Note: the PDK is modified. The flow below ran on IHP SG13G2 with a modified .lib file, in which the cells' delays, pin capacitances and power were randomly rescaled. The results are therefore not those of the original IHP SG13G2. The other PDK files (.lef, .gds, wire RC) are unchanged.

### src/rtl/focus_pkg.sv
// Shared types and default constants for the autofocus sweep controller.
package focus_pkg;

  localparam int unsigned POS_W = 10;
  localparam int unsigned CNT_W = 8;

  localparam int unsigned DEF_POS_MAX       = 1023;
  localparam int unsigned DEF_COARSE_STEP   = 32;
  localparam int unsigned DEF_FINE_STEP     = 4;
  localparam int unsigned DEF_SETTLE_FRAMES = 2;
  localparam int unsigned DEF_SHARP_W       = 32;

  typedef enum logic [2:0] {
    S_IDLE,
    S_MOVE,
    S_SETTLE,
    S_MEASURE,
    S_EVAL,
    S_PARK
  } state_t;

  typedef enum logic {
    PH_COARSE,
    PH_FINE
  } phase_t;

endpackage

### src/rtl/frame_wait_cnt.sv
// Counts FRAME_END pulses while enabled; pulses o_done on the pulse that reaches i_target.
module frame_wait_cnt
  import focus_pkg::*;
(
  input  logic             i_clk,
  input  logic             i_rst_n,
  input  logic             i_start,
  input  logic             i_en,
  input  logic             i_frame_end,
  input  logic [CNT_W-1:0] i_target,
  output logic             o_done
);

  logic [CNT_W-1:0] r_cnt;
  logic [CNT_W:0]   w_cnt_inc;

  assign w_cnt_inc = {1'b0, r_cnt} + {{CNT_W{1'b0}}, 1'b1};
  assign o_done    = i_en && i_frame_end && (w_cnt_inc >= {1'b0, i_target});

  always_ff @(posedge i_clk or negedge i_rst_n) begin
    if (!i_rst_n) begin
      r_cnt <= '0;
    end else if (i_start) begin
      r_cnt <= '0;
    end else if (i_en && i_frame_end) begin
      r_cnt <= o_done ? '0 : w_cnt_inc[CNT_W-1:0];
    end
  end

endmodule

### src/rtl/focus_sweep_ctrl.sv
// Contrast-detect autofocus: coarse VCM sweep, fine sweep around the best coarse
// position, then park the lens at the sharpest position found.
module focus_sweep_ctrl
  import focus_pkg::*;
#(
  parameter int unsigned POS_MAX       = DEF_POS_MAX,
  parameter int unsigned COARSE_STEP   = DEF_COARSE_STEP,
  parameter int unsigned FINE_STEP     = DEF_FINE_STEP,
  parameter int unsigned SETTLE_FRAMES = DEF_SETTLE_FRAMES,
  parameter int unsigned SHARP_W       = DEF_SHARP_W
)(
  input  logic               VIDEO_CLK,
  input  logic               RESET_N,
  input  logic               START,
  input  logic               FRAME_END,
  input  logic [SHARP_W-1:0] SHARP,
  input  logic               I2C_BUSY,
  output logic [POS_W-1:0]   VCM_POS,
  output logic               VCM_WR,
  output logic               BUSY,
  output logic               VCM_END,
  output logic [POS_W-1:0]   PEAK_POS
);

  localparam logic [POS_W:0]   L_POS_MAX = (POS_W+1)'(POS_MAX);
  localparam logic [POS_W:0]   L_COARSE  = (POS_W+1)'(COARSE_STEP);
  localparam logic [POS_W:0]   L_FINE    = (POS_W+1)'(FINE_STEP);
  localparam logic [CNT_W-1:0] L_SETTLE  = CNT_W'(SETTLE_FRAMES);
  localparam logic [CNT_W-1:0] L_ONE     = CNT_W'(1);

  state_t             r_state, w_state_nxt;
  phase_t             r_phase;
  logic [POS_W-1:0]   r_pos, r_hi, r_best_pos, r_vcm_pos, r_peak_pos;
  logic [SHARP_W-1:0] r_best_sharp, r_cap;
  logic               r_vcm_wr, r_vcm_end;

  logic [POS_W:0]     w_step, w_next, w_hi_sum, w_lo_diff;
  logic [POS_W-1:0]   w_bp, w_lo, w_hi;
  logic               w_next_ok, w_better;
  logic               w_cnt_start, w_cnt_en, w_done;
  logic [CNT_W-1:0]   w_cnt_target;

  frame_wait_cnt u_wait (
    .i_clk       (VIDEO_CLK),
    .i_rst_n     (RESET_N),
    .i_start     (w_cnt_start),
    .i_en        (w_cnt_en),
    .i_frame_end (FRAME_END),
    .i_target    (w_cnt_target),
    .o_done      (w_done)
  );

  // Counter restarts on the write cycle, so a FRAME_END in MOVE is never counted.
  assign w_cnt_en     = (r_state == S_SETTLE) || (r_state == S_MEASURE);
  assign w_cnt_target = (r_state == S_MEASURE) ? L_ONE : L_SETTLE;
  assign w_cnt_start  = ((r_state == S_MOVE) && !I2C_BUSY) ||
                        ((r_state == S_SETTLE) && w_done);

  always_comb begin
    w_step    = (r_phase == PH_FINE) ? L_FINE : L_COARSE;
    w_next    = {1'b0, r_pos} + w_step;
    w_next_ok = (w_next <= {1'b0, r_hi});
    w_better  = (r_cap > r_best_sharp);
    // Fine window is derived from the best position including this cycle's update.
    w_bp      = w_better ? r_pos : r_best_pos;
    w_lo_diff = {1'b0, w_bp} - L_COARSE;
    w_hi_sum  = {1'b0, w_bp} + L_COARSE;
    w_lo      = ({1'b0, w_bp} >= L_COARSE) ? w_lo_diff[POS_W-1:0] : '0;
    w_hi      = (w_hi_sum > L_POS_MAX) ? L_POS_MAX[POS_W-1:0] : w_hi_sum[POS_W-1:0];
  end

  always_comb begin
    w_state_nxt = r_state;
    case (r_state)
      S_IDLE:    if (START) w_state_nxt = S_MOVE;
      S_MOVE:    if (!I2C_BUSY) w_state_nxt = (SETTLE_FRAMES == 0) ? S_MEASURE : S_SETTLE;
      S_SETTLE:  if (w_done) w_state_nxt = S_MEASURE;
      S_MEASURE: if (w_done) w_state_nxt = S_EVAL;
      S_EVAL:    w_state_nxt = (w_next_ok || (r_phase == PH_COARSE)) ? S_MOVE : S_PARK;
      S_PARK:    if (!I2C_BUSY) w_state_nxt = S_IDLE;
      default:   w_state_nxt = S_IDLE;
    endcase
  end

  always_ff @(posedge VIDEO_CLK or negedge RESET_N) begin
    if (!RESET_N) r_state <= S_IDLE;
    else          r_state <= w_state_nxt;
  end

  always_ff @(posedge VIDEO_CLK or negedge RESET_N) begin
    if (!RESET_N) begin
      r_phase      <= PH_COARSE;
      r_pos        <= '0;
      r_hi         <= '0;
      r_best_pos   <= '0;
      r_best_sharp <= '0;
      r_cap        <= '0;
      r_vcm_pos    <= '0;
      r_vcm_wr     <= 1'b0;
      r_vcm_end    <= 1'b0;
      r_peak_pos   <= '0;
    end else begin
      r_vcm_wr <= 1'b0;
      case (r_state)
        S_IDLE: begin
          if (START) begin
            r_pos        <= '0;
            r_best_sharp <= '0;
            r_best_pos   <= '0;
            r_phase      <= PH_COARSE;
            r_hi         <= L_POS_MAX[POS_W-1:0];
            r_vcm_end    <= 1'b0;
          end
        end
        S_MOVE, S_PARK: begin
          if (!I2C_BUSY) begin
            r_vcm_wr  <= 1'b1;
            r_vcm_pos <= r_pos;
            if (r_state == S_PARK) r_vcm_end <= 1'b1;
          end
        end
        S_MEASURE: begin
          if (w_done) r_cap <= SHARP;
        end
        S_EVAL: begin
          if (w_better) begin
            r_best_sharp <= r_cap;
            r_best_pos   <= r_pos;
          end
          if (w_next_ok) begin
            r_pos <= w_next[POS_W-1:0];
          end else if (r_phase == PH_COARSE) begin
            r_phase <= PH_FINE;
            r_hi    <= w_hi;
            r_pos   <= w_lo;
          end else begin
            r_pos      <= w_bp;
            r_peak_pos <= w_bp;
          end
        end
        default: ;
      endcase
    end
  end

  assign VCM_POS  = r_vcm_pos;
  assign VCM_WR   = r_vcm_wr;
  assign BUSY     = (r_state != S_IDLE);
  assign VCM_END  = r_vcm_end;
  assign PEAK_POS = r_peak_pos;

endmodule

### config.mk
export PLATFORM = ihp-sg13g2
export DESIGN_NAME = focus_sweep_ctrl
export DESIGN_NICKNAME = d
export VERILOG_FILES = /design/src/rtl/focus_pkg.sv /design/src/rtl/frame_wait_cnt.sv /design/src/rtl/focus_sweep_ctrl.sv
export SDC_FILE = /design/constraint.sdc
export NUM_CORES = 1
export LEC_CHECK = 0
export ABC_CLOCK_PERIOD_IN_PS = 1600
export BUFFER_PORTS_ARGS = -buffer_cell sg13g2_buf_2
export CAP_MARGIN = 25
export CORE_UTILIZATION = 54
export DETAILED_ROUTE_END_ITERATION = 6
export GPL_ROUTABILITY_DRIVEN = 0
export HOLD_SLACK_MARGIN = 0.02
export LIB_FILES = /design/modified/sg13g2_stdcell_typ_1p20V_25C.lib
export PLACE_DENSITY_LB_ADDON = 0.15
export REMOVE_ABC_BUFFERS = 1
export SLEW_MARGIN = 20
export SYNTH_ARGS = -nofsm -noshare
export SYNTH_HDL_FRONTEND = slang
export SYNTH_SLANG_ARGS = --single-unit
### constraint.sdc
create_clock -name VIDEO_CLK -period 1.6 [get_ports VIDEO_CLK]
set_input_delay 0.24 -clock VIDEO_CLK [delete_from_list [all_inputs] [get_ports VIDEO_CLK]]
set_output_delay 0.24 -clock VIDEO_CLK [all_outputs]
set_load 0.02 [all_outputs]
### ihp-sg13g2_excerpts/config.mk
# Some lines of ihp-sg13g2/config.mk
# The design's config.mk overrides what is set with ?=.
export DONT_USE_CELLS += \
sg13g2_lgcp_1 \
sg13g2_sighold \
sg13g2_slgcp_1 \
sg13g2_dfrbp_2
export IO_PLACER_V ?= Metal2
export IO_PLACER_H ?= Metal3
export CORE_MARGIN ?= 17.5
export PLACE_DENSITY ?= 0.65
export MIN_ROUTING_LAYER    ?= Metal2
export MAX_ROUTING_LAYER    ?= Metal5
### ihp-sg13g2_excerpts/tech.lef
# Some lines of ihp-sg13g2/lef/sg13g2_tech.lef
LAYER Metal2
  TYPE ROUTING ;
  DIRECTION VERTICAL ;
  PITCH 0.48 ;
  WIDTH 0.20 ;
END Metal2
LAYER Metal3
  TYPE ROUTING ;
  DIRECTION HORIZONTAL ;
  PITCH 0.42 ;
  WIDTH 0.20 ;
END Metal3
LAYER Metal4
  TYPE ROUTING ;
  DIRECTION VERTICAL ;
  PITCH 0.48 ;
  WIDTH 0.20 ;
END Metal4
LAYER Metal5
  TYPE ROUTING ;
  DIRECTION HORIZONTAL ;
  PITCH 0.42 ;
  WIDTH 0.20 ;
END Metal5
# Some lines of ihp-sg13g2/lef/sg13g2_stdcell.lef
SITE CoreSite
  CLASS CORE ;
  SIZE 0.48 BY 3.78 ;
END CoreSite
### ihp-sg13g2_excerpts/setRC.tcl
# Some lines of ihp-sg13g2/setRC.tcl
# Resistance in kohm and capacitance in pF, per um of wire. Final timing uses extracted values instead.
set_layer_rc -layer Metal2 -resistance 2.53519E-03 -capacitance 1.69121E-04
set_layer_rc -layer Metal3 -resistance 1.54329E-03 -capacitance 1.82832E-04
set_layer_rc -layer Metal4 -resistance 6.31424E-04 -capacitance 1.66454E-04
set_layer_rc -layer Metal5 -resistance 6.84051E-04 -capacitance 8.57431E-05
set_wire_rc -signal -resistance 2.07259E-03 -capacitance 1.73072E-04
set_wire_rc -clock -resistance 2.48603E-03 -capacitance 1.44812E-04
### ihp-sg13g2_excerpts/modified/cells.lib
/* Modified .lib (not the original IHP SG13G2 values) */
/* An excerpt, not the whole library; the values are the modified ones that the flow read. Cells:
   for some kinds of gate, the type with the most instances after synthesis of run 1. It also covers
   part of the worst setup path after synthesis of run 1. Delay tables are given for some arcs of
   that path, cut to the rows and columns near its slews and loads. Of an arc's conditions, only
   those that set its delay on the path are kept. The other tables are samples, cut to their first
   index points. Other cells, attributes and tables are omitted. */
/* /design/modified/sg13g2_stdcell_typ_1p20V_25C.lib (modified) */
library (sg13g2_stdcell_typ_1p20V_25C) {
  delay_model : table_lookup;
  capacitive_load_unit (1,pf);
  leakage_power_unit : "1pW";
  time_unit : "1ns";
  voltage_unit : "1V";
  nom_voltage : 1.2;
  power_lut_template (POWER_7x7ds1) {
    variable_1 : input_transition_time;
    variable_2 : total_output_net_capacitance;
  }
  lu_table_template (TIMING_DELAY_7x7ds1) {
    variable_1 : input_net_transition;
    variable_2 : total_output_net_capacitance;
  }
  power_lut_template (passive_POWER_7x1ds1) {
    variable_1 : input_transition_time;
  }
  cell (sg13g2_a21o_1) {
    area : 12.7008;
    pin (X) {
      direction : "output";
      function : "((A1*A2)+B1)";
      timing () {
        related_pin : "B1";
        timing_sense : positive_unate;
        timing_type : combinational;
        when : "(A1 * !A2)";
        cell_fall (TIMING_DELAY_7x7ds1) {
          index_1 ("0.0966, 0.174");
          index_2 ("0.001, 0.0234, 0.039");
          values ( \
            "0.127452, 0.195036, 0.232753", \
            "0.152004, 0.221168, 0.259086" \
          );
        }
      }
    }
    pin (A1) {
      direction : "input";
      capacitance : 0.00252735;
    }
    pin (A2) {
      direction : "input";
      capacitance : 0.00261083;
    }
    pin (B1) {
      direction : "input";
      capacitance : 0.00244742;
    }
  }
  cell (sg13g2_a21oi_1) {
    area : 9.072;
    cell_leakage_power : 67.5414;
    pin (Y) {
      direction : "output";
      function : "!((A1*A2)+B1)";
    }
    pin (A1) {
      direction : "input";
      capacitance : 0.00280295;
    }
    pin (A2) {
      direction : "input";
      capacitance : 0.00283603;
    }
    pin (B1) {
      direction : "input";
      capacitance : 0.00267681;
    }
  }
  cell (sg13g2_and2_1) {
    area : 9.072;
    cell_leakage_power : 99.0792;
    pin (X) {
      direction : "output";
      function : "(A*B)";
      timing () {
        related_pin : "A";
        timing_sense : positive_unate;
        timing_type : combinational;
        cell_rise (TIMING_DELAY_7x7ds1) {
          index_1 ("0.0186, 0.0966, 0.174");
          index_2 ("0.001, 0.0234, 0.039");
          values ( \
            "0.0702754, 0.143187, 0.189512", \
            "0.104396, 0.17834, 0.224584", \
            "0.126788, 0.201607, 0.248091" \
          );
        }
      }
    }
    pin (A) {
      direction : "input";
      capacitance : 0.00269511;
    }
    pin (B) {
      direction : "input";
      capacitance : 0.00268829;
    }
  }
  cell (sg13g2_buf_1) {
    area : 7.2576;
    cell_leakage_power : 55.1585;
    pin (X) {
      direction : "output";
      function : "A";
    }
    pin (A) {
      direction : "input";
      capacitance : 0.00224076;
    }
  }
  cell (sg13g2_buf_8) {
    area : 23.5872;
    pin (X) {
      direction : "output";
      function : "A";
      timing () {
        related_pin : "A";
        timing_sense : positive_unate;
        timing_type : combinational;
        cell_rise (TIMING_DELAY_7x7ds1) {
          index_1 ("0.0186, 0.0966, 0.174, 0.3294");
          index_2 ("0.001, 0.1872");
          values ( \
            "0.0530769, 0.122275", \
            "0.0889946, 0.15931", \
            "0.112362, 0.184543", \
            "0.146152, 0.222573" \
          );
        }
      }
    }
    pin (A) {
      direction : "input";
      capacitance : 0.00848012;
    }
  }
  cell (sg13g2_dfrbpq_1) {
    area : 48.9888;
    cell_leakage_power : 311.415;
    pin (Q) {
      direction : "output";
      function : "IQ";
      timing () {
        related_pin : "CLK";
        timing_sense : non_unate;
        timing_type : rising_edge;
        cell_rise (TIMING_DELAY_7x7ds1) {
          index_1 ("0.0186, 0.0966");
          index_2 ("0.001, 0.0234");
          values ( \
            "0.0984766, 0.13958", \
            "0.122146, 0.163612" \
          );
        }
      }
    }
    pin (CLK) {
      direction : "input";
      capacitance : 0.00249271;
      internal_power () {
        rise_power (passive_POWER_7x1ds1) {
          index_1 ("0.0186, 0.0966, 0.174");
          values ( \
            "0.0113782, 0.0109803, 0.0110075" \
          );
        }
      }
    }
    pin (D) {
      direction : "input";
      capacitance : 0.00127766;
    }
    pin (RESET_B) {
      direction : "input";
      capacitance : 0.00457799;
    }
    ff (IQ,IQN) {
      clear : "RESET_B'";
      clocked_on : "CLK";
      next_state : "D";
    }
  }
  cell (sg13g2_inv_1) {
    area : 5.4432;
    cell_leakage_power : 27.0914;
    pin (Y) {
      direction : "output";
      function : "!(A)";
      timing () {
        related_pin : "A";
        timing_sense : negative_unate;
        timing_type : combinational;
        cell_rise (TIMING_DELAY_7x7ds1) {
          index_1 ("0.0186, 0.0966, 0.174");
          index_2 ("0.001, 0.0234");
          values ( \
            "0.0172743, 0.0713134", \
            "0.0334601, 0.106998", \
            "0.0415458, 0.135265" \
          );
        }
      }
    }
    pin (A) {
      direction : "input";
      capacitance : 0.00255203;
    }
  }
  cell (sg13g2_mux2_1) {
    area : 18.144;
    cell_leakage_power : 182.291;
    pin (X) {
      direction : "output";
      function : "(!S*A0)+(S*A1)";
      timing () {
        related_pin : "A0";
        timing_sense : positive_unate;
        timing_type : combinational;
        cell_rise (TIMING_DELAY_7x7ds1) {
          index_1 ("0.0186, 0.0966");
          index_2 ("0.001, 0.0234, 0.039");
          values ( \
            "0.0583219, 0.110455, 0.143224", \
            "0.0845385, 0.136917, 0.169757" \
          );
        }
      }
      internal_power () {
        related_pin : "S";
        rise_power (POWER_7x7ds1) {
          index_1 ("0.0186, 0.0966, 0.174");
          index_2 ("0.001, 0.0234, 0.039");
          values ( \
            "0.0122536, 0.0127674, 0.0128046", \
            "0.0121303, 0.0126181, 0.0126969", \
            "0.0120882, 0.0124804, 0.0125635" \
          );
        }
      }
    }
    pin (A0) {
      direction : "input";
      capacitance : 0.00247469;
    }
    pin (A1) {
      direction : "input";
      capacitance : 0.0025673;
    }
    pin (S) {
      direction : "input";
      capacitance : 0.00449478;
    }
  }
  cell (sg13g2_nand2_1) {
    area : 7.2576;
    cell_leakage_power : 34.9356;
    pin (Y) {
      direction : "output";
      function : "!(A*B)";
    }
    pin (A) {
      direction : "input";
      capacitance : 0.00328996;
    }
    pin (B) {
      direction : "input";
      capacitance : 0.00339506;
    }
  }
  cell (sg13g2_nand4_1) {
    area : 10.8864;
    pin (Y) {
      direction : "output";
      function : "!(A*B*C*D)";
      timing () {
        related_pin : "D";
        timing_sense : negative_unate;
        timing_type : combinational;
        cell_fall (TIMING_DELAY_7x7ds1) {
          index_1 ("0.0186, 0.0966, 0.174");
          index_2 ("0.001, 0.0234");
          values ( \
            "0.0688537, 0.216539", \
            "0.090299, 0.240688", \
            "0.104995, 0.260152" \
          );
        }
      }
    }
    pin (A) {
      direction : "input";
      capacitance : 0.00327297;
    }
    pin (B) {
      direction : "input";
      capacitance : 0.00343179;
    }
    pin (C) {
      direction : "input";
      capacitance : 0.00345314;
    }
    pin (D) {
      direction : "input";
      capacitance : 0.00341925;
    }
  }
  cell (sg13g2_nor2_1) {
    area : 7.2576;
    cell_leakage_power : 45.6079;
    pin (Y) {
      direction : "output";
      function : "!(A+B)";
    }
    pin (A) {
      direction : "input";
      capacitance : 0.00395288;
    }
    pin (B) {
      direction : "input";
      capacitance : 0.00379478;
    }
  }
  cell (sg13g2_nor4_2) {
    area : 21.7728;
    pin (Y) {
      direction : "output";
      function : "!(A+B+C+D)";
      timing () {
        related_pin : "B";
        timing_sense : negative_unate;
        timing_type : combinational;
        cell_rise (TIMING_DELAY_7x7ds1) {
          index_1 ("0.0186, 0.0966, 0.174, 0.3294");
          index_2 ("0.001, 0.0468");
          values ( \
            "0.0872496, 0.312591", \
            "0.108053, 0.334485", \
            "0.121593, 0.351896", \
            "0.140249, 0.384914" \
          );
        }
      }
    }
    pin (A) {
      direction : "input";
      capacitance : 0.00748654;
    }
    pin (B) {
      direction : "input";
      capacitance : 0.00743231;
    }
    pin (C) {
      direction : "input";
      capacitance : 0.00737368;
    }
    pin (D) {
      direction : "input";
      capacitance : 0.00719416;
    }
  }
  cell (sg13g2_o21ai_1) {
    area : 9.072;
    cell_leakage_power : 92.4472;
    pin (Y) {
      direction : "output";
      function : "!((A1+A2)*B1)";
      timing () {
        related_pin : "A2";
        timing_sense : negative_unate;
        timing_type : combinational;
        cell_fall (TIMING_DELAY_7x7ds1) {
          index_1 ("0.0186, 0.0966");
          index_2 ("0.001, 0.0234");
          values ( \
            "0.0251663, 0.0855507", \
            "0.040042, 0.107994" \
          );
        }
      }
      internal_power () {
        related_pin : "B1";
        rise_power (POWER_7x7ds1) {
          index_1 ("0.0186, 0.0966, 0.174");
          index_2 ("0.001, 0.0234, 0.039");
          values ( \
            "0.00160531, 0.00209212, 0.00208489", \
            "0.00145993, 0.00186839, 0.00190533", \
            "0.00160048, 0.00173127, 0.00186052" \
          );
        }
      }
    }
    pin (A1) {
      direction : "input";
      capacitance : 0.00438302;
    }
    pin (A2) {
      direction : "input";
      capacitance : 0.00434278;
    }
    pin (B1) {
      direction : "input";
      capacitance : 0.00417252;
    }
  }
  cell (sg13g2_or2_1) {
    area : 9.072;
    cell_leakage_power : 56.2985;
    pin (X) {
      direction : "output";
      function : "(A+B)";
      timing () {
        related_pin : "A";
        timing_sense : positive_unate;
        timing_type : combinational;
        cell_rise (TIMING_DELAY_7x7ds1) {
          index_1 ("0.0186, 0.0966, 0.174");
          index_2 ("0.001, 0.0234, 0.039");
          values ( \
            "0.043966, 0.095426, 0.129304", \
            "0.0729537, 0.124822, 0.158741", \
            "0.0916477, 0.144194, 0.178081" \
          );
        }
      }
    }
    pin (A) {
      direction : "input";
      capacitance : 0.00254281;
    }
    pin (B) {
      direction : "input";
      capacitance : 0.00236603;
    }
  }
  cell (sg13g2_xnor2_1) {
    area : 14.5152;
    cell_leakage_power : 134.389;
    pin (Y) {
      direction : "output";
      function : "!(A^B)";
      timing () {
        related_pin : "A";
        timing_sense : positive_unate;
        timing_type : combinational;
        when : "B";
        cell_rise (TIMING_DELAY_7x7ds1) {
          index_1 ("0.0186, 0.0966");
          index_2 ("0.001, 0.0234");
          values ( \
            "0.0838635, 0.162038", \
            "0.119496, 0.198804" \
          );
        }
      }
    }
    pin (A) {
      direction : "input";
      capacitance : 0.0075332;
    }
    pin (B) {
      direction : "input";
      capacitance : 0.00681834;
    }
  }
}
(results with the modified .lib)
-- Yosys cells after proc, flatten, opt, wreduce, memory -nomap -nowiden
Index checks and enable logic that the tools add are counted.
- register bits after elaboration: 128
- output and inout port bits: 23
- logic and storage cells: 97
- $add $sub $neg: 4
- $lt $le $gt $ge: 5
- equal/unequal tests: 15
- mux-type cells: 35
- bitwise logic cells: 3
- reduce and logical (&&, ||, !) cells: 23
- operators with widths (kind ; count):
    two-way mux 10 bit ; 9
    two-way mux 32 bit ; 2
    one-hot mux 32 bit (2 select lines) ; 1
    one-hot mux 10 bit (2 select lines) ; 3
    > comparator 32 bit ; 1
    two-way mux 8 bit ; 3
    two-way mux 3 bit ; 6
    one-hot mux 3 bit (6 select lines) ; 1
    inequality test 2 bit, second input constant ; 8
    adder 10 x 6 -> 11 bit ; 1
    adder 10 x 6 -> 11 bit, second input constant ; 1
    > comparator 11 x 10 -> 1 bit, second input constant ; 1
    <= comparator 11 x 10 -> 1 bit ; 1
    greater-or-equal comparator 10 x 6 -> 1 bit, second input constant ; 1
    subtractor 10 x 6 -> 10 bit, second input constant ; 1
    adder 8 x 1 -> 9 bit, second input constant ; 1
    greater-or-equal comparator 9 x 2 -> 1 bit ; 1
    AND reduction 3 bit ; 3
    AND reduction 4 bit ; 2
    == test 3 x 2 -> 1 bit, second input constant ; 2
    == test 3 bit, second input constant ; 2
    two-way mux 1 bit ; 6
    two-way mux 6 bit ; 1
    AND reduction 2 bit ; 3
    13 further kinds ; 24

-- Logic depth before layout (Yosys ltp)
Gate-level depths: netlist of run 1.
- depth in word-level cells: 8
- mapped depth: 12
- mapped depth without buffers: 9

-- Modules after synthesis
Synthesis of run 1 repeated with hierarchy kept, for this count alone.
- cells, all modules: 846
- area, all modules: 13401.4 um2
- by module, submodules not included (module ; instances ; cells an instance ; area an instance (um2) ; sequential area each (um2)):
    focus_sweep_ctrl ; 1 ; 722 ; 11872.2 ; 5878.7
    frame_wait_cnt ; 1 ; 124 ; 1529.2 ; 391.9

-- Worst setup path before layout of run 1
OpenSTA, ideal clock, no wires.
- path kind: flip-flop to flip-flop
- from: register r_cap[31]
- to: register r_best_pos[7]
- library setup time: 0.075 ns
- arrival time: 1.449 ns
- data required time: 1.525 ns
- slack: 0.076 ns
- cell stages (with the launch flop): 13
- cells stage by stage: dfrbpq_1 -> xnor2_1 -> nand4_1 -> nor4_2 -> nand4_1 -> a21o_1 -> nand4_1 -> buf_8 -> nand2_2 -> buf_8 -> a21oi_2 -> buf_8 -> o21ai_1
- word-level cells in the longest chain between the ends: 3
- ends and longest elaborated chain (item ; RTL line ; text):
    start: declaration ; focus_sweep_ctrl.sv:34 ; logic [SHARP_W-1:0] r_best_sharp, r_cap;
    start signal: assignment ; focus_sweep_ctrl.sv:97 ; r_cap <= '0;
    start signal: assignment ; focus_sweep_ctrl.sv:123 ; if (w_done) r_cap <= SHARP;
    > comparator 32 bit ; focus_sweep_ctrl.sv:63 ; w_better = (r_cap > r_best_sharp);
    two-way mux 10 bit ; n/a ;
    one-hot mux 10 bit (2 select lines) ; n/a ;
    end signal: assignment ; focus_sweep_ctrl.sv:128 ; r_best_pos <= r_pos;
    end: declaration ; focus_sweep_ctrl.sv:33 ; logic [POS_W-1:0] r_pos, r_hi, r_best_pos, r_vcm_pos, r_peak_pos;
Every way passes these cells.
A chain may end at the register's enable or synchronous reset.

-- Final worst setup path of run 1
- from: register r_best_sharp[27]
- to: register r_pos[4]
- word-level cells in the longest chain between the ends: 7
- elaborated cells on any way between the ends: 8
- classes of those cells: add/sub (1); order compare (2); mux (5)
- ends and longest elaborated chain (item ; RTL line ; text):
    start: declaration ; focus_sweep_ctrl.sv:34 ;
    start signal: assignment ; focus_sweep_ctrl.sv:127 ; r_best_sharp <= r_cap;
    > comparator 32 bit (*) ; focus_sweep_ctrl.sv:63 ;
    two-way mux 10 bit (*) ; n/a ;
    subtractor 10 x 6 -> 10 bit or greater-or-equal comparator 10 x 6 -> 1 bit (tied branches) ; focus_sweep_ctrl.sv:66, focus_sweep_ctrl.sv:68 ;
    two-way mux 10 bit ; focus_sweep_ctrl.sv:68 ; w_lo = ({1'b0, w_bp} >= L_COARSE) ? w_lo_diff[POS_W-1:0] : '0;
    two-way mux 10 bit (*) ; focus_sweep_ctrl.sv:132 ; end else if (r_phase == PH_COARSE) begin
    two-way mux 10 bit (*) ; focus_sweep_ctrl.sv:130 ; if (w_next_ok) begin
    one-hot mux 10 bit (2 select lines) (*) ; focus_sweep_ctrl.sv:104 ; case (r_state)
    end signal: assignment ; focus_sweep_ctrl.sv:131 ; r_pos <= w_next[POS_W-1:0];
    end signal: assignment ; focus_sweep_ctrl.sv:135 ; r_pos <= w_lo;
    end signal: assignment ; focus_sweep_ctrl.sv:137 ; r_pos <= w_bp;
    end: declaration ; focus_sweep_ctrl.sv:33 ;
Every way passes the cells marked *; elsewhere a longest branch is shown, timed or not.

-- Use of the excerpt's cells after synthesis of run 1
- cells by type (cell type ; count ; total area (um2)):
    dfrbpq_1 ; 128 ; 6270.6
    o21ai_1 ; 84 ; 762.0
    mux2_1 ; 71 ; 1288.2
    inv_1 ; 69 ; 375.6
    nand2_1 ; 45 ; 326.6
    nor2_1 ; 43 ; 312.1
    buf_1 ; 37 ; 268.5
    nand4_1 ; 34 ; 370.1
    a21oi_1 ; 26 ; 235.9
    and2_1 ; 18 ; 163.3
    xnor2_1 ; 14 ; 203.2
    a21o_1 ; 11 ; 139.7
    buf_8 ; 9 ; 212.3
    or2_1 ; 5 ; 45.4
    nor4_2 ; 2 ; 43.5
    types not in the excerpt (21) ; 193 ; 2118.7
    total ; 789 ; 13135.7

-- Worst setup path after synthesis of run 1, arc by arc
OpenSTA, ideal clock, no wires.
- path kind: flip-flop to flip-flop
- launch clock arrival: 0.0000 ns
- arcs (cell type ; arc ; edge in and out ; input transition (ns) ; fanout ; load capacitance (pF) ; cell delay (ns) ; arrival at the output (ns)):
    dfrbpq_1 ; CLK to Q ; rise to rise ; 0.0000 ; 4 ; 0.0164 ; 0.1210 ; 0.1210
    xnor2_1 ; A to Y ; rise to rise ; 0.0480 ; 1 ; 0.0036 ; 0.1062 ; 0.2272
    nand4_1 ; D to Y ; rise to fall ; 0.0732 ; 2 ; 0.0114 ; 0.1536 ; 0.3808
    nor4_2 ; B to Y ; fall to rise ; 0.1362 ; 3 ; 0.0093 ; 0.1562 ; 0.5370
    nand4_1 ; C to Y ; rise to fall ; 0.1186 ; 4 ; 0.0115 ; 0.1634 ; 0.7004
    a21o_1 ; B1 to X ; fall to fall ; 0.1457 ; 4 ; 0.0113 ; 0.1746 ; 0.8750
    nand4_1 ; B to Y ; fall to rise ; 0.0557 ; 1 ; 0.0086 ; 0.0572 ; 0.9321
    buf_8 ; A to X ; rise to rise ; 0.0607 ; 10 ; 0.0345 ; 0.0850 ; 1.0171
    nand2_2 ; B to Y ; rise to fall ; 0.0307 ; 1 ; 0.0083 ; 0.0444 ; 1.0616
    buf_8 ; A to X ; fall to fall ; 0.0396 ; 10 ; 0.0438 ; 0.0838 ; 1.1453
    a21oi_2 ; A2 to Y ; fall to rise ; 0.0308 ; 4 ; 0.0304 ; 0.1482 ; 1.2935
    buf_8 ; A to X ; rise to rise ; 0.1602 ; 10 ; 0.0459 ; 0.1255 ; 1.4190
    o21ai_1 ; A2 to Y ; rise to fall ; 0.0399 ; 1 ; 0.0013 ; 0.0300 ; 1.4490
- arrival time: 1.4490 ns
- data required time: 1.5250 ns
- slack: 0.0760 ns

(results with the modified .lib)
==> results of run 1 <==
sequential cells by signal, summed over array words and instances, names as in the netlist:
| register | count |
|---|---|
| r_best_sharp | 32 |
| r_cap | 32 |
| PEAK_POS | 10 |
| VCM_POS | 10 |
| r_best_pos | 10 |
| r_hi | 10 |
| r_pos | 10 |
| u_wait.r_cnt | 8 |
| r_state | 3 |
| VCM_END | 1 |
| VCM_WR | 1 |
| r_phase | 1 |
worst reg2reg max path: stages, from the launching register on:
cell and delay [ns]:
dfrbpq_2 0.12, xor2_1 0.13, or3_1 0.14, nor4_2 0.17, nand4_1 0.14, buf_1 0.11
or2_1 0.12, buf_2 0.13, buf_1 0.10, a221oi_1 0.17, a221oi_1 0.09, o21ai_1 0.06
path summary, 6_finish.rpt:
kind                                                  end  slack, ns  depth (start not counted)
max in group asynchronous             r_hi[8]$_DFFE_PN0P_       0.99                          3
worst max register to register       r_pos[4]$_DFFE_PN0P_       0.04                         11
min in group asynchronous           r_cap[28]$_DFFE_PN0P_       0.09                          1
worst min-delay path                r_cap[21]$_DFFE_PN0P_       0.04                          2
worst max-delay path                 r_pos[4]$_DFFE_PN0P_       0.04                         11
worst min register to register  r_best_pos[3]$_DFFE_PN0P_       0.19                          2
layout make-up:
class / instances / area share (%)
sequential: 128 / 38.1
multi-input combinational: 533 / 36.1
timing repair buffer: 231 / 14.4
clock buffer: 49 / 9.11
inverter: 70 / 2.34
cells by family (layout without fill, tap and decap cells):
| kind of cell | count (synthesis) | in the layout | synth area share (%) |
|---|---|---|---|
| AO/OA/AOI/OAI | 160 | 160 | 12.6 |
| XOR/XNOR | 27 | 27 | 2.98 |
| buffers and inverters | 128 | 350 | 7.53 |
| flip-flops | 128 | 128 | 47.7 |
| multiplexers | 71 | 71 | 9.81 |
| AND/OR/NAND/NOR | 275 | 275 | 19.4 |
per-layer routing:
layer / GRT usage (%) / up-vias / part of all wire [%]
Metal4: 0.0611 / 0 / 4.7
Metal3: 14.6 / 240 / 41
Metal1: - / 3334 / -
Metal5: 0 / - / 0
Metal2: 25.5 / 3076 / 54
power groups by stage:
stage          Clock, mW  Sequential, mW  Combinational (mW)
2_1_floorplan          0            5.66                1.93
3_3_place_gp           0            5.68                2.95
3_5_place_dp           0            5.71                3.01
4_1_cts             4.12            5.68                3.07
5_1_grt             4.29            5.76                3.69
6_report            4.09            5.69                3.43
synth_stat cells, types with 17 or more instances:
cell type,n
nand3_1,25
nand2_1,45
nor3_1,17
inv_1,69
nor2b_1,20
a21oi_1,26
a221oi_1,22
mux2_1,71
o21ai_1,84
dfrbpq_1,128
nand2b_1,22
and2_1,18
nand4_1,34
buf_1,37
nor4_1,24
nor2_1,43
timing repair:
item	4_1_cts	5_1_grt
setup buffers	1	33
setup endpoints to repair	10	69
pin swaps	2	38
cloned	0	0
gates resized for setup	1	48
endpoints found under the hold margin	18	2
hold buffers	18	2
stage by stage:
| step | cells | hold slack, ns | util [%] | worst slack [ns] |
|---|---|---|---|---|
| after floorplan | 731 | 0.173 | - | -0.423 |
| after CTS | 980 | 0.0202 | 68.1 | 0.00525 |
| final | 1011 | 0.0447 | 70.2 | 0.0385 |
| after global placement | 912 | 0.182 | 60.4 | 0.0436 |
| after detailed placement | 912 | 0.190 | 60.4 | -0.00236 |
| after global routing | 1011 | 0.0201 | 70.2 | -0.0698 |
==> out/summary.txt, run 1 <==
Setup TNS - 0 ns
CTS tree - done
Top cells by area, synth - dfrbpq_1 48%, mux2_1 9.8%, o21ai_1 5.8%
Detailed Place HPWL - 19800 um
Leading area contributor after synthesis - dfrbpq_1
P_int - 10.1 mW
H-tree levels - 5
Post-Syn Instances - 789
Max Root-Sink Buffers - 3
DIE WIDTH - 191 um
Die footprint - 36500 um2
IO Port Bufs - 59
DRT Pass-1 Iters - 4
First-pass GRT wire length - 42300 um
Post-DR vias/cell - 6.58
Arr. time, crit path - 1.83 ns
Share of layout cells above drive strength 1 - 18.4%
Final instance area - 16500 um2
Vias in the first global route - 6600
Type of the tightest min-delay check - primary input to flip-flop
Layout net count - 1050
Starting density of the core - 55.9%
DR WL/cell - 26.5 um
CP Cell Sequence - xor2_1 -> or3_1 -> nor4_2 -> nand4_1 -> buf_1 -> or2_1 -> buf_2 -> buf_1 -> a221oi_1 -> a221oi_1 -> o21ai_1
FMAX - 0.640 GHz
Placed instance area - 14200 um2
Power Density - 800 nW/um2
Area Overhead vs Synth - 25.7%
Req. time, crit path - 1.87 ns
N_taps - 0
WP buf/inv - 3
Dominant synthesized flop cell - dfrbpq_1
# rows - 40
Fin crit share - 97.6%
Startpoint Class - flip-flop
IO Count - 60
Crit path kind - flip-flop to flip-flop
Status - finished, violations left
Die H - 191 um
Fillers - 1076
Max rail drop VDD - 20.4 mV
Metal3 wire len - 11000 um
Commonest non-fill, non-tap cell in the layout - dfrbpq_1
Post-route antenna net violation count - 0
CP max stage delay - 0.17 ns
First DRT Iteration DRCs - 492
Core area - 23500 um2
Top delay family on crit path - simple AND/OR/NAND/NOR gates
Largest net degree at the start of global routing - 17
Area of the mapped netlist - 13100 um2
Metal2 WL - 14500 um
TritonCTS Buffers - 49
Number of distinct library cells after synthesis - 36
Syn Area/Cell - 16.6 um2
Root Buffer - buf_8
Leakage - 368 nW
Critical Path Sink Type - flip-flop
Slew Limit Fails - 0
Worst relative slew slack - 88.3%
CTS sink cnt - 128
Seq pwr share - 43.1%
FF/Latch Area - 6280 um2
Most frequent cells in the layout - 122 x dfrbpq_1, 109 x buf_1, 84 x o21ai_1, 79 x buf_2, 70 x mux2_1
Max-Cap Viols - 0
# setup viols final - 0
Skew final - 0.00908 ns
Post-synthesis sequential element count - 128
GRT Util Overall - 9.76%
GR Overflow Total - 0
CP Max Fanout - 8
Area fraction of the dominant cell type after synthesis - 47.7%
HP Start - SHARP[21]
Net Sw Power - 3.09 mW
Routed wire length - 26800 um
Seq/Total Area, Yosys - 47.7%
Final Hold Fails - 0
Beginning of the critical path - r_best_sharp[27]$_DFFE_PN0P_
DRC Markers - 0
Initial antenna violation count - 0
Net Sw Frac - 23.4%
Metal4 WL post-DR - 1260 um
Comb pwr share - 26.0%
Reg-to-Reg Start - r_best_sharp[27]$_DFFE_PN0P_
Yosys warnings - 1
Worst-Margin Slew - 0.292 ns
Vias post-DR - 6650
Tot Pwr - 13.2 mW
Clk Latency, worst-skew pair - 0.35 ns
Multi-input gate area - 5960 um2
Reg clk slew, reported paths - 0.02 ns
Clock share of power - 31.0%
Min cycle time layout - 1.56 ns
Max-fanout violation count - 1
N_diodes - 0
Violated checks - max-fanout violations
RSZ-0062 raised after global routing - true
Crit path max-delay cell type - nor4_2
Power figures use the tool's default switching activity.
==> run 2, diff against run 1 <==
Settings changed: CELL_PAD_IN_SITES_DETAIL_PLACEMENT set to 1, CELL_PAD_IN_SITES_GLOBAL_PLACEMENT set to 1, CORE_UTILIZATION 54 to 44.
(results with the modified .lib)
==> run 2 against run 1 <==
  * The run ends with max-fanout violations, negative setup slack unresolved
  * Critical endpoint is now r_best_sharp[23]$_DFFE_PN0P_
  * Sequential share of layout area about the same
  * Global-route usage fell by 0.27 points
  * Clock skew down 0.0052 ns
==> out/summary.txt, run 2 (synthesis gave the netlist of run 1 again) <==
IO Port Bufs - 59
Tot Pwr - 13.3 mW
Seq pwr share - 42.6%
Net Sw Frac - 23.9%
# setup viols final - 7
Top delay family on crit path - simple AND/OR/NAND/NOR gates
Net Sw Power - 3.18 mW
Largest net degree at the start of global routing - 17
H-tree levels - 5
N_diodes - 0
# rows - 45
Largest regs - r_best_sharp (32), r_cap (32)
Final Hold Fails - 0
CP max stage delay - 0.16 ns
Die H - 208 um
RSZ-0062 raised after global routing - true
CP Max Fanout - 8
Max rail drop VDD - 30.1 mV
Commonest non-fill, non-tap cell in the layout - dfrbpq_1
P_int - 10.1 mW
First DRT Iteration DRCs - 366
Crit path max-delay cell type - a21o_1
Fillers - 1921
Most frequent cells in the layout - 125 x dfrbpq_1, 119 x buf_1, 84 x o21ai_1, 72 x buf_2, 70 x mux2_1
CTS tree - done
Post-route setup slack - -0.00967 ns
Hold path endpoint - r_cap[13]$_DFFE_PN0P_
Req. time, crit path - 1.87 ns
Post-route antenna net violation count - 0
Die footprint - 43200 um2
N_taps - 0
WHS - 0.0426 ns
Initial antenna violation count - 0
Core area - 29300 um2
Beginning of the critical path - r_cap[16]$_DFFE_PN0P_
Detailed Place HPWL - 22800 um
CP Cell Sequence - buf_1 -> buf_1 -> nor2b_1 -> or4_1 -> nor4_2 -> nand4_1 -> a21o_1 -> and4_2 -> nor2_2 -> buf_8 -> buf_8 -> nand4_1 -> o21ai_1
Startpoint Class - flip-flop
WP buf/inv - 4
Max-fanout violation count - 1
Type of the tightest min-delay check - primary input to flip-flop
TritonCTS Buffers - 49
Reg-to-Reg Start - r_cap[16]$_DFFE_PN0P_
Max-Cap Viols - 0
WHS Path Cells - 2
Crit path kind - flip-flop to flip-flop
Worst-Margin Slew - 0.285 ns
DRT Pass-1 Iters - 5
Reg clk slew, reported paths - 0.02 ns
Max Root-Sink Buffers - 3
Starting density of the core - 44.8%
IO Count - 60
Arr. time, crit path - 1.88 ns
Slew Limit Fails - 0
Leakage - 543 nW
Clk Latency, worst-skew pair - 0.35 ns
Worst relative slew slack - 88.6%
Vias in the first global route - 6920
Reg2reg end - r_best_sharp[23]$_DFFE_PN0P_
First-pass GRT wire length - 47600 um
Min cycle time layout - 1.61 ns
Post-DR vias/cell - 6.49
Root Buffer - buf_8
Comb pwr share - 26.5%
Vias post-DR - 6591
HP Start - SHARP[13]
Fin util - 56.2%
Layout net count - 1054
Area Overhead vs Synth - 25.5%
Clock share of power - 30.9%
Status - finished, violations left
Power Density - 808 nW/um2
DIE WIDTH - 208 um
DRC Markers - 0
FF/Latch Area - 6280 um2
Skew final - 0.00387 ns
Fin crit share - 101%
GRT Util Overall - 9.49%
GR Overflow Total - 0
Critical Path Sink Type - flip-flop
DR WL/cell - 30.1 um
Multi-input gate area - 5920 um2
FMAX - 0.621 GHz
Worst reg2reg path depth - 13
R2R setup slack - -0.01 ns
Share of layout cells above drive strength 1 - 17.2%
CTS sink cnt - 128
Routed wire length - 30500 um
Violated checks - max-fanout violations, negative setup slack
run 2: layout make-up:
class / count / share of cell area [%]
Timing Repair Buffer: 235 / 14.5
Inverter: 70 / 2.32
Clock buffer: 49 / 9.13
Multi-Input combinational cell: 533 / 35.9
Sequential cell: 128 / 38.1
run 2: metal layers:
layer	routed length (um)	track usage (%)	part of all wire, %	vias up
Metal5	26	0	0.085	-
Metal4	955	0.113	3.1	2
Metal3	12400	14.1	41	157
Metal2	17100	25.0	56	3091
Metal1	-	-	-	3341
run 2: worst max path at each step:
stage / endpoint / cells past startpoint
after floorplan: r_best_pos[0]$_DFFE_PN0P_ / 9
final: r_best_sharp[23]$_DFFE_PN0P_ / 13
after CTS: r_hi[4]$_DFFE_PN0P_ / 11
after global placement: r_best_sharp[31]$_DFFE_PN0P_ / 9
after global routing: r_best_sharp[7]$_DFFE_PN0P_ / 11
after detailed placement: r_pos[4]$_DFFE_PN0P_ / 11
run 2: timing repair:
item,4_1_cts,5_1_grt
hold buffers,0,15
setup buffers,6,16
endpoints found under the hold margin,0,15
endpoints found under the setup margin,64,73
resized for setup,2,32
pin swaps,14,48
run 2: power groups by stage:
stage	Combinational, mW	Clock, mW	Sequential, mW
after global placement	3.08	0	5.67
after floorplan	1.93	0	5.66
final	3.53	4.12	5.68
after global routing	3.80	4.33	5.74
after detailed placement	3.15	0	5.70
after CTS	3.22	4.16	5.68
run 2: per-stage QoR:
step | setup TNS, ns | cells | setup slack, ns | cell area [um2]
floorplan | -15.71 | 731 | -0.423 | 12500
global placement | 0 | 933 | 0.00593 | 14400
detailed placement | -1.76 | 933 | -0.0704 | 14400
CTS | 0 | 988 | 0.00441 | 16000
global route | -7.17 | 1015 | -0.153 | 16500
finish | -0.0306 | 1015 | -0.00967 | 16500
run 2: worst register-to-register path, stage by stage, from the launching register on:
cell	delay, ns
dfrbpq_2	0.12
buf_1	0.08
buf_1	0.11
nor2b_1	0.04
or4_1	0.14
nor4_2	0.14
nand4_1	0.14
a21o_1	0.16
and4_2	0.14
nor2_2	0.13
buf_8	0.11
buf_8	0.08
nand4_1	0.11
o21ai_1	0.04
